**config.mk**
```make
export PLATFORM = asap7
export DESIGN_NAME = lvds_video_timing_gen
export DESIGN_NICKNAME = d
export VERILOG_FILES = /design/src/rtl/lvds_video_timing_gen_pkg.sv /design/src/rtl/video_pattern_gen.sv /design/src/rtl/lvds_video_timing_gen.sv
export SDC_FILE = /design/constraint.sdc
export NUM_CORES = 1
export LEC_CHECK = 0
export ABC_AREA = 1
export BUFFER_PORTS_ARGS = -buffer_cell BUFx2_ASAP7_75t_R
export CORE_ASPECT_RATIO = 1.4
export CORE_UTILIZATION = 59
export CORNER = BC
export DETAILED_ROUTE_END_ITERATION = 10
export GPL_TIMING_DRIVEN = 0
export PLACE_DENSITY = 0.82
export SYNTH_ARGS = -nofsm -noshare
export SYNTH_HDL_FRONTEND = slang
export SYNTH_SLANG_ARGS = --single-unit
```
**constraint.sdc**
```tcl
# times in ps, capacitances in fF
create_clock -name pixel_clk -period 325 [get_ports pixel_clk]
set_input_delay 48.75 -clock pixel_clk [delete_from_list [all_inputs] [get_ports pixel_clk]]
set_output_delay 48.75 -clock pixel_clk [all_outputs]
set_load 2 [all_outputs]
```
**src/rtl/lvds_video_timing_gen_pkg.sv**
```systemverilog
// Shared definitions for the LVDS raster / test-pattern source: pattern codes,
// default 1366x768 panel timing and the serdes datain word layout.
package lvds_video_timing_gen_pkg;

    typedef enum logic [2:0] {
        PAT_BLACK  = 3'd0,
        PAT_BARS   = 3'd1,
        PAT_HGRAD  = 3'd2,
        PAT_GRID   = 3'd3,
        PAT_SOLID  = 3'd4,
        PAT_SCROLL = 3'd5
    } pat_e;

    // Default panel: 1366x768, totals 1540 x 780.
    localparam int DEF_H_ACTIVE    = 1366;
    localparam int DEF_H_FP        = 14;
    localparam int DEF_H_SYNC      = 56;
    localparam int DEF_H_BP        = 104;
    localparam int DEF_V_ACTIVE    = 768;
    localparam int DEF_V_FP        = 3;
    localparam int DEF_V_SYNC      = 5;
    localparam int DEF_V_BP        = 4;
    localparam bit DEF_SYNC_ACTIVE = 1'b0;
    localparam int DEF_COLOR_W     = 6;
    localparam int DEF_GRID_LOG2   = 5;
    localparam int DEF_CNT_W       = 11;

    localparam int DEF_H_TOTAL = DEF_H_ACTIVE + DEF_H_FP + DEF_H_SYNC + DEF_H_BP;
    localparam int DEF_V_TOTAL = DEF_V_ACTIVE + DEF_V_FP + DEF_V_SYNC + DEF_V_BP;

    // video_data layout, MSB first: {hsync, vsync, data_en, green, red, blue}.
    localparam int VD_CTRL_BITS = 3;

    // Colour-bar channel enables as {r, g, b}:
    // white, yellow, cyan, green, magenta, red, blue, black.
    function automatic logic [2:0] bar_rgb_mask(input logic [2:0] bar);
        logic [2:0] mask;
        case (bar)
            3'd0:    mask = 3'b111;
            3'd1:    mask = 3'b110;
            3'd2:    mask = 3'b011;
            3'd3:    mask = 3'b010;
            3'd4:    mask = 3'b101;
            3'd5:    mask = 3'b100;
            3'd6:    mask = 3'b001;
            default: mask = 3'b000;
        endcase
        return mask;
    endfunction

endpackage

```
**src/rtl/video_pattern_gen.sv**
```systemverilog
// Combinational test-pattern function: maps a raster coordinate plus the
// frame's latched mode, solid colour and scroll offset to a {g,r,b} pixel.
module video_pattern_gen
    import lvds_video_timing_gen_pkg::*;
#(
    parameter int H_ACTIVE  = DEF_H_ACTIVE,
    parameter int V_ACTIVE  = DEF_V_ACTIVE,
    parameter int COLOR_W   = DEF_COLOR_W,
    parameter int GRID_LOG2 = DEF_GRID_LOG2,
    parameter int CNT_W     = DEF_CNT_W
) (
    input  logic [CNT_W-1:0]     h,
    input  logic [CNT_W-1:0]     v,
    input  logic [2:0]           mode,
    input  logic [3*COLOR_W-1:0] solid,
    input  logic [COLOR_W-1:0]   frame_cnt,
    output logic [3*COLOR_W-1:0] rgb
);

    localparam int BAR_W = H_ACTIVE / 8;
    localparam logic [CNT_W-1:0] H_LAST_ACT = CNT_W'(H_ACTIVE - 1);
    localparam logic [CNT_W-1:0] V_LAST_ACT = CNT_W'(V_ACTIVE - 1);

    logic [2:0]         bar_idx;
    logic [2:0]         bar_mask;
    logic [COLOR_W-1:0] ramp;
    logic [COLOR_W-1:0] scroll_red;
    logic               grid_on;

    // Thresholds are constants; bars past the seventh fall into the last bar,
    // which therefore absorbs the H_ACTIVE/8 remainder.
    always_comb begin
        bar_idx = 3'd0;
        for (int k = 1; k < 8; k++) begin
            if (h >= CNT_W'(k * BAR_W)) begin
                bar_idx = 3'(k);
            end
        end
    end

    assign bar_mask   = bar_rgb_mask(bar_idx);
    assign ramp       = h[COLOR_W+1:2];
    assign scroll_red = ramp + frame_cnt;
    assign grid_on    = (h[GRID_LOG2-1:0] == '0) || (v[GRID_LOG2-1:0] == '0) ||
                        (h == H_LAST_ACT) || (v == V_LAST_ACT);

    always_comb begin
        rgb = '0;
        case (mode)
            PAT_BARS:   rgb = {{COLOR_W{bar_mask[1]}}, {COLOR_W{bar_mask[2]}},
                               {COLOR_W{bar_mask[0]}}};
            PAT_HGRAD:  rgb = {ramp, ramp, ramp};
            PAT_GRID:   rgb = {(3*COLOR_W){grid_on}};
            PAT_SOLID:  rgb = solid;
            PAT_SCROLL: rgb = {{COLOR_W{1'b0}}, scroll_red, {COLOR_W{1'b0}}};
            default:    rgb = '0;
        endcase
    end

endmodule

```
**src/rtl/lvds_video_timing_gen.sv**
```systemverilog
// Raster timing and test-pattern source feeding the 7:1 LVDS serdes datain bus;
// counters, sync decode, per-frame pattern latch and one aligned output stage.
module lvds_video_timing_gen
    import lvds_video_timing_gen_pkg::*;
#(
    parameter int H_ACTIVE    = DEF_H_ACTIVE,
    parameter int H_FP        = DEF_H_FP,
    parameter int H_SYNC      = DEF_H_SYNC,
    parameter int H_BP        = DEF_H_BP,
    parameter int V_ACTIVE    = DEF_V_ACTIVE,
    parameter int V_FP        = DEF_V_FP,
    parameter int V_SYNC      = DEF_V_SYNC,
    parameter int V_BP        = DEF_V_BP,
    parameter bit SYNC_ACTIVE = DEF_SYNC_ACTIVE,
    parameter int COLOR_W     = DEF_COLOR_W,
    parameter int GRID_LOG2   = DEF_GRID_LOG2,
    parameter int CNT_W       = DEF_CNT_W
) (
    input  logic                          pixel_clk,
    input  logic                          rst,
    input  logic                          enable,
    input  logic [2:0]                    pattern_sel,
    input  logic [3*COLOR_W-1:0]          solid_rgb,
    output logic                          hsync,
    output logic                          vsync,
    output logic                          data_en,
    output logic [COLOR_W-1:0]            red,
    output logic [COLOR_W-1:0]            green,
    output logic [COLOR_W-1:0]            blue,
    output logic [3*COLOR_W+VD_CTRL_BITS-1:0] video_data,
    output logic                          frame_start,
    output logic                          line_start,
    output logic [CNT_W-1:0]              pos_x,
    output logic [CNT_W-1:0]              pos_y
);

    localparam int H_TOTAL = H_ACTIVE + H_FP + H_SYNC + H_BP;
    localparam int V_TOTAL = V_ACTIVE + V_FP + V_SYNC + V_BP;

    localparam logic [CNT_W-1:0] H_LAST = CNT_W'(H_TOTAL - 1);
    localparam logic [CNT_W-1:0] V_LAST = CNT_W'(V_TOTAL - 1);
    localparam logic [CNT_W-1:0] H_ACT  = CNT_W'(H_ACTIVE);
    localparam logic [CNT_W-1:0] V_ACT  = CNT_W'(V_ACTIVE);
    localparam logic [CNT_W-1:0] HS_BEG = CNT_W'(H_ACTIVE + H_FP);
    localparam logic [CNT_W-1:0] HS_END = CNT_W'(H_ACTIVE + H_FP + H_SYNC);
    localparam logic [CNT_W-1:0] VS_BEG = CNT_W'(V_ACTIVE + V_FP);
    localparam logic [CNT_W-1:0] VS_END = CNT_W'(V_ACTIVE + V_FP + V_SYNC);

    logic [CNT_W-1:0]     h_cnt;
    logic [CNT_W-1:0]     v_cnt;
    logic                 at_origin;
    logic                 h_wrap;
    logic                 hs_win;
    logic                 vs_win;
    logic                 de_win;

    logic [2:0]           mode_q;
    logic [2:0]           mode_eff;
    logic [3*COLOR_W-1:0] solid_q;
    logic [3*COLOR_W-1:0] solid_eff;
    logic [COLOR_W-1:0]   frame_cnt;
    logic [COLOR_W-1:0]   scroll_q;
    logic [COLOR_W-1:0]   scroll_eff;
    logic [3*COLOR_W-1:0] pat_rgb;

    assign at_origin = (h_cnt == '0) && (v_cnt == '0);
    assign h_wrap    = (h_cnt == H_LAST);

    always_ff @(posedge pixel_clk or posedge rst) begin
        if (rst) begin
            h_cnt <= '0;
            v_cnt <= '0;
        end else if (!enable) begin
            h_cnt <= '0;
            v_cnt <= '0;
        end else if (h_wrap) begin
            h_cnt <= '0;
            v_cnt <= (v_cnt == V_LAST) ? '0 : v_cnt + 1'b1;
        end else begin
            h_cnt <= h_cnt + 1'b1;
        end
    end

    // Mode, colour and scroll offset are captured at (0,0); the origin pixel
    // bypasses the capture so it already belongs to the new frame.
    always_comb begin
        mode_eff   = mode_q;
        solid_eff  = solid_q;
        scroll_eff = scroll_q;
        if (at_origin) begin
            mode_eff   = pattern_sel;
            solid_eff  = solid_rgb;
            scroll_eff = frame_cnt;
        end
    end

    // frame_cnt counts frame starts since rst only; enable does not clear it.
    always_ff @(posedge pixel_clk or posedge rst) begin
        if (rst) begin
            mode_q    <= PAT_BLACK;
            solid_q   <= '0;
            scroll_q  <= '0;
            frame_cnt <= '0;
        end else if (enable && at_origin) begin
            mode_q    <= pattern_sel;
            solid_q   <= solid_rgb;
            scroll_q  <= frame_cnt;
            frame_cnt <= frame_cnt + 1'b1;
        end
    end

    video_pattern_gen #(
        .H_ACTIVE  (H_ACTIVE),
        .V_ACTIVE  (V_ACTIVE),
        .COLOR_W   (COLOR_W),
        .GRID_LOG2 (GRID_LOG2),
        .CNT_W     (CNT_W)
    ) u_pattern (
        .h         (h_cnt),
        .v         (v_cnt),
        .mode      (mode_eff),
        .solid     (solid_eff),
        .frame_cnt (scroll_eff),
        .rgb       (pat_rgb)
    );

    assign hs_win = (h_cnt >= HS_BEG) && (h_cnt < HS_END);
    assign vs_win = (v_cnt >= VS_BEG) && (v_cnt < VS_END);
    assign de_win = (h_cnt < H_ACT) && (v_cnt < V_ACT);

    always_ff @(posedge pixel_clk or posedge rst) begin
        if (rst) begin
            hsync       <= ~SYNC_ACTIVE;
            vsync       <= ~SYNC_ACTIVE;
            data_en     <= 1'b0;
            green       <= '0;
            red         <= '0;
            blue        <= '0;
            frame_start <= 1'b0;
            line_start  <= 1'b0;
            pos_x       <= '0;
            pos_y       <= '0;
        end else if (!enable) begin
            hsync       <= ~SYNC_ACTIVE;
            vsync       <= ~SYNC_ACTIVE;
            data_en     <= 1'b0;
            green       <= '0;
            red         <= '0;
            blue        <= '0;
            frame_start <= 1'b0;
            line_start  <= 1'b0;
            pos_x       <= '0;
            pos_y       <= '0;
        end else begin
            hsync              <= hs_win ? SYNC_ACTIVE : ~SYNC_ACTIVE;
            vsync              <= vs_win ? SYNC_ACTIVE : ~SYNC_ACTIVE;
            data_en            <= de_win;
            {green, red, blue} <= de_win ? pat_rgb : '0;
            frame_start        <= at_origin;
            line_start         <= (h_cnt == '0);
            pos_x              <= h_cnt;
            pos_y              <= v_cnt;
        end
    end

    assign video_data = {hsync, vsync, data_en, green, red, blue};

endmodule

```
==> results of run 1 <==
## kinds of logic after synthesis
group	Yosys count
AO/OA/AOI/OAI	154
XOR/XNOR	7
adder cells (fa/ha/maj)	1
buffers and inverters	186
flip-flops	100
other	1
AND/OR/NAND/NOR	243
## Yosys cell counts, types with 4 or more instances
| library cell | number |
|---|---|
| OAI21x1 | 30 |
| NOR2x2 | 7 |
| AND3x1 | 35 |
| XOR2x2 | 7 |
| NOR3x1 | 9 |
| NAND3x1 | 6 |
| AO21x1 | 45 |
| AO32x1 | 22 |
| BUFx2 | 44 |
| NOR2x1 | 82 |
| AOI21x1 | 32 |
| NAND2x1 | 57 |
| OR4x1 | 6 |
| INVx1 | 133 |
| OR5x1 | 4 |
| NAND2x2 | 8 |
| OA21x2 | 18 |
| AND2x2 | 16 |
| DFFASRHQNx1 | 100 |
| AND4x1 | 6 |
## flip-flops by register name (all words and copies together) (netlist names), 3 cells and up
signal,count
mode_q,3
pos_y,11
frame_cnt,6
pos_x,11
green,6
red,6
v_cnt,11
h_cnt,11
blue,6
solid_q,18
scroll_q,6
## layout make-up
| class | instances | area [um^2] |
|---|---|---|
| timing repair buffer | 103 | 8.18 |
| inverter | 136 | 6.05 |
| tie | 100 | 4.37 |
| buffer | 50 | 3.97 |
| tap | 106 | 3.09 |
| sequential | 100 | 37.9 |
| clock inverter | 5 | 0.423 |
| fill | 757 | 41.0 |
| multi-input combinational | 405 | 42.2 |
| clock buffer | 11 | 1.17 |
## what timing repair did
action                                 CTS  global route
resized for setup                        0             2
setup buffers                            0            12
endpoints found under the hold margin    0             0
hold buffers                             0             0
setup endpoints to repair                0            18
## metrics by stage
step | hold WS [ps] | power (W)
after floorplan | 36.0 | 0.000872
after global placement | 37.4 | 0.000946
after detailed placement | 38.4 | 0.000958
after CTS | 10.3 | 0.00120
after global routing | 8.81 | 0.00125
final | 11.9 | 0.00120
## power groups by stage
| stage | Sequential (W) | Combinational (W) | Clock, W |
|---|---|---|---|
| floorplan | 0.000456 | 0.000416 | 0 |
| global placement | 0.000460 | 0.000486 | 0 |
| detailed placement | 0.000460 | 0.000498 | 0 |
| CTS | 0.000450 | 0.000499 | 0.000254 |
| global route | 0.000452 | 0.000526 | 0.000267 |
| finish | 0.000449 | 0.000505 | 0.000251 |
## routing by layer
| layer | up-vias | global-route usage [%] | share of wire, % |
|---|---|---|---|
| M7 | - | 0 | 0 |
| M6 | 0 | 0 | 0 |
| M5 | 0 | 2.84 | 3.2 |
| M4 | 78 | 2.25 | 8.5 |
| M3 | 448 | 26.5 | 59 |
| M2 | 3517 | 21.0 | 29 |
| M1 | 2516 | - | - |
## worst max-delay path by stage
stage | cells past startpoint | from | slack [ps] | to
floorplan | 1 | rst | 14 | hsync
global placement | 2 | rst | -59 | vsync
detailed placement | 13 | v_cnt[8] | 5 | red[2]
CTS | 13 | v_cnt[4] | 2 | red[2]
global route | 13 | v_cnt[0] | 0.5 | blue[1]
finish | 13 | v_cnt[0] | 8 | red[3]
==> summary.md, run 1 <==
| Metric | Value |
|---|---|
| Status | complete, no violations |
| Worst EP required | 369 ps |
| RePlAce Congestion | 0.608 |
| Die area | 207 um^2 |
| Synth area leaders | DFFASRHQNx1 42%, NOR2x1 8.0%, INVx1 6.5% |
| CTS max path bufs | 2 |
| Ports | 90 |
| GRT Resource Usage Total | 11.0% |
| Placed Cells incl. Taps | 988 |
| DR iter-0 viols | 109 |
| Starting Density | 60.7% |
| First-pass GRT wire length | 2950 um |
| FF-to-FF End | red[3] |
| Commonest non-fill, non-tap cells in the layout | 134 x BUFx2, 132 x INVx1, 100 x DFFASRHQNx1, 100 x TIEHIx1, 81 x NOR2x1 |
| R2R Setup Slk | 8 ps |
| Setup WS pre-CTS | 4.66 ps |
| Diodes inserted | 0 |
| Final hold violation count | 0 |
| Main combinational cell family by area after synthesis | simple AND/OR/NAND/NOR gates |
| Clock power share | 20.8% |
| Switch share | 41.7% |
| Master of the slowest instance on the critical path | DFFASRHQNx1 |
| Reg2reg path depth | 13 |
| Post-Synthesis Cell Area | 90.0 um^2 |
| Slew Viols, Final | 0 |
| Flops & latches, synth | 100 |
| P&R area growth vs syn | 19.2% |
| Mapped Cells | 692 |
| Crit path cell chain | NAND2x2, NOR2x2, NAND3x2, NOR2x2, NAND2x2, OAI21x1, INVx3, NOR2x2, OR2x2, OA21x2, INVx4, BUFx12f, AOI21x1 |
| Reg-to-Reg Start | v_cnt[0] |
| Critical path type | reg -> reg |
| Setup TNS | 0 ps |
| WL M3 | 1100 um |
| Row cnt | 53 |
| Vias in the first global route | 6,286 |
| Cells on Worst Hold Path | 2 |
| Routed Antenna Nets | 0 |
| Pwr/cell area | 11,200 nW/um^2 |
| Yosys top cell area share | 42.1% |
| CP bufs+invs | 3 |
| Critical Path AT | 361 ps |
| Sequential fraction of the synthesis area | 42.1% |
| Hold wc startpoint | solid_rgb[4] |
| Clk sinks | 100 |
| Worst setup SP type | register |
| Synth async-reset ratio | 100% |
| WHS Endpoint | solid_q[4] |
| Avg Synthesized Cell Area | 0.130 um^2 |
| Cell repeated most along the worst path | NOR2x2 |
| Yosys top cell by area | DFFASRHQNx1 |
| H-tree levels | 3 |
| Compound-cell area share of the yosys netlist | 18.6% |
| Core area | 148 um^2 |
| TritonCTS clock tree | done |
| DRT Pass-1 Iters | 4 |
| Final setup violation count | 0 |
| Synth unique cells | 36 |
| Dpl hpwl | 1500 um |
| Pin count of the biggest net entering global routing | 41 |
| Max incr delay on CP | 57 ps |
| CTS Buf Count | 9 |
| Per-cell routed wire length | 1.82 um |
| Simple-gate area share of the yosys netlist | 26.6% |
| Worst hold path class | in -> reg |
| Residual DRC | 0 |
| Nets | 930 |
| Largest delay share family, worst path | simple AND/OR/NAND/NOR gates |
| Adder-Cell Fraction of Synth Area | 0.227% |
| Commonest non-fill, non-tap cell in the layout | BUFx2 |
| Reg power frac | 37.3% |
| Final core occ | 72.3% |
| Pint | 0.000702 W |
| Most used DFF post-synth | DFFASRHQNx1 |
| Vias/cell | 6.46 |
| Max-slew headroom | 68.0% |
| Via count | 6,559 |
| Die height | 16.6 um |
| Final cell count without fillers | 1,016 |
| RSZ-0062 raised after global routing | false |
| Layout cell share with drive strength beyond 1 | 25.8% |
| Total gr overflow | 0 |
| Setup slack after layout | 7.92 ps |
| MaxCap Viol Count | 0 |
| Clock skew | 4.53 ps |
| Fin crit share | 97.6% |
| Routed WL | 1850 um |
| Fmax | 3150 MHz |
| Min Clock Period, post-route | 317 ps |
| Worst-path fanout max | 10 |
| Synthesis Warnings | 1 |
| Final Cell Area | 107 um^2 |
| Die width | 12.4 um |
| Xor/xnor share of the synthesized area | 1.25% |
| DP Area | 105 um^2 |
| Clock Tree Root | BUFx4 |
| Slew @ Worst Pin | 102 ps |
| Combinational Power Share | 41.9% |
| M4 WL | 157 um |
| M2 Wirelength | 538 um |
| IO Port Bufs | 89 |
| Clock transition at path regs | 24 ps |
| Net Switching | 0.000503 W |
| Worst vdd ir | 4.19 mV |
| Worst setup EP type | register |
| Clock latency on the worst-skew pair | 50 ps |
| Leakage | 54.1 nW |
Note: power is estimated with default switching activity, not from simulation.
==> run 2: changes to the inputs <==
--- a/config.mk
+++ b/config.mk
@@ -6,13 +6,14 @@
 export NUM_CORES = 1
 export LEC_CHECK = 0
 export ABC_AREA = 1
-export BUFFER_PORTS_ARGS = -buffer_cell BUFx2_ASAP7_75t_R
 export CORE_ASPECT_RATIO = 1.4
-export CORE_UTILIZATION = 59
+export CORE_MARGIN = 1.5
+export CORE_UTILIZATION = 60
 export CORNER = BC
 export DETAILED_ROUTE_END_ITERATION = 10
+export DONT_BUFFER_PORTS = 1
 export GPL_TIMING_DRIVEN = 0
-export PLACE_DENSITY = 0.82
+export PLACE_DENSITY = 0.78
 export SYNTH_ARGS = -nofsm -noshare
 export SYNTH_HDL_FRONTEND = slang
 export SYNTH_SLANG_ARGS = --single-unit
==> summary.md, run 2 (synthesis results as in run 1) <==
| Metric | Value |
|---|---|
| Routed WL | 1870 um |
| Ports | 90 |
| Residual DRC | 0 |
| Critical Path AT | 353 ps |
| Min Clock Period, post-route | 316 ps |
| First-pass GRT wire length | 2930 um |
| Slew Viols, Final | 0 |
| CTS max path bufs | 2 |
| Layout cell share with drive strength beyond 1 | 19.9% |
| M3 Track Usage GR | 23.2% |
| R2R Setup Slk | 9 ps |
| Max FFs per register | 18 |
| Fin crit share | 97.2% |
| Vias/cell | 6.70 |
| Die area | 234 um^2 |
| H-tree levels | 3 |
| Nets | 864 |
| Largest Register | solid_q |
| Pint | 0.000669 W |
| Clk sinks | 100 |
| Worst-path fanout max | 9 |
| Reg-to-Reg Start | h_cnt[1] |
| Via count | 6,366 |
| Clock skew | 4.51 ps |
| Reg power frac | 38.3% |
| Status | complete, no violations |
| Final setup violation count | 0 |
| Routed Antenna Nets | 0 |
| GRT Resource Usage Total | 9.70% |
| DRT Pass-1 Iters | 4 |
| Clock power share | 21.4% |
| M4 usage in global routing | 1.94% |
| CP bufs+invs | 0 |
| Clock latency on the worst-skew pair | 51 ps |
| Row cnt | 53 |
| Per-cell routed wire length | 1.97 um |
| Max incr delay on CP | 64 ps |
| Net Switching | 0.000502 W |
| Largest delay share family, worst path | simple AND/OR/NAND/NOR gates |
| Critical path type | reg -> reg |
| Final cell count without fillers | 950 |
| TritonCTS clock tree | done |
| Power, Total | 0.00117 W |
| GR Util M2 | 18.7% |
| IO Port Bufs | 0 |
| FF-to-FF End | red[5] |
| Max-slew headroom | 77.4% |
| Clock transition at path regs | 24 ps |
| Switch share | 42.9% |
| Vias in the first global route | 6,046 |
| Hold wc startpoint | solid_rgb[12] |
| Master of the slowest instance on the critical path | DFFASRHQNx1 |
| Dpl hpwl | 1480 um |
| DR iter-0 viols | 157 |
| Clock Tree Root | BUFx4 |
| Fmax | 3170 MHz |
| P&R area growth vs syn | 14.3% |
| RSZ-0062 raised after global routing | false |
| Worst hold path class | in -> reg |
| Final core occ | 69.7% |
| Global routing's busiest layer | M3 |
| CTS Buf Count | 9 |
| Diodes inserted | 0 |
| Combinational Power Share | 40.3% |
| Die height | 17.5 um |
| Worst setup EP type | register |
| Crit path cell chain | NAND2x2, NOR2x2, NAND2x1, NOR2x1, NAND2x1, NOR2x1, NOR3x1, NOR2x1, NAND2x1, OAI21x1, NOR2x1, OAI21x1, AOI21x1 |
| WHS Endpoint | solid_q[12] |
| Fin Hold WS | 9.46 ps |
| Cells on Worst Hold Path | 2 |
| Final hold violation count | 0 |
| Total gr overflow | 0 |
| Pwr/cell area | 11,400 nW/um^2 |
| Leakage | 49.7 nW |
| Core area | 148 um^2 |
| MaxCap Viol Count | 0 |
| Placed Cells incl. Taps | 899 |
| Commonest non-fill, non-tap cell in the layout | INVx1 |
| Die width | 13.4 um |
| Worst setup SP type | register |
| Reg2reg path depth | 13 |
| Starting Density | 61.0% |
| Commonest non-fill, non-tap cells in the layout | 132 x INVx1, 100 x DFFASRHQNx1, 100 x TIEHIx1, 81 x NOR2x1, 67 x BUFx2 |
| Pin count of the biggest net entering global routing | 44 |
| Worst EP required | 362 ps |
| Crit path from | h_cnt[1] |
| Slew @ Worst Pin | 72.4 ps |
| RePlAce Congestion | 0.583 |
| Worst vdd ir | 3.91 mV |
| Cell repeated most along the worst path | NOR2x1 |
-- run 2: final cells by class --
cell class / count / area [um^2]
Fill cell: 787 / 44.7
Multi-Input combinational cell: 405 / 42.1
Sequential cell: 100 / 37.9
Inverter: 136 / 6.05
Tie cell: 100 / 4.37
Buffer: 50 / 3.97
Timing Repair Buffer: 37 / 3.38
Tap cell: 106 / 3.09
Clock buffer: 10 / 0.991
Clock inverter: 6 / 0.977
-- run 2: how the worst max path moves through the flow --
| stage | depth (start not counted) | slack [ps] | to |
|---|---|---|---|
| after floorplan | 1 | 14 | hsync |
| after global placement | 1 | -43 | vsync |
| after detailed placement | 13 | 3 | blue[4] |
| after CTS | 13 | 0.6 | blue[4] |
| after global routing | 13 | 2 | red[5] |
| final | 13 | 9 | red[5] |
-- run 2: per-layer routing --
layer | vias up | routed length [um]
M1 | 2385 | -
M2 | 3469 | 551
M3 | 436 | 1080
M4 | 76 | 171
M5 | 0 | 65
M6 | 0 | 0
M7 | - | 0
-- run 2: through the flow --
stage | worst slack [ps] | instance area (um^2) | setup TNS [ps]
after floorplan | 13.7 | 94.3 | 0
after global placement | -42.7 | 97.4 | -80.4
after detailed placement | 3.36 | 98.1 | 0
after CTS | 0.625 | 102 | 0
after global routing | 1.84 | 103 | 0
final | 9.16 | 103 | 0
-- run 2: power by group through the flow --
stage	Combinational (W)	Clock [W]	Sequential, W
final	0.000472	0.000251	0.000449
after global routing	0.000493	0.000266	0.000453
after CTS	0.000470	0.000253	0.000449
after detailed placement	0.000462	0	0.000460
after global placement	0.000453	0	0.000460
after floorplan	0.000416	0	0.000456
-- run 2: repair_timing --
action | CTS | global route
setup endpoints to repair | 3 | 18
hold buffers | 22 | 0
resized for setup | 0 | 1
setup buffers | 1 | 12
endpoints found under the hold margin | 37 | 0
pin swaps | 1 | 2
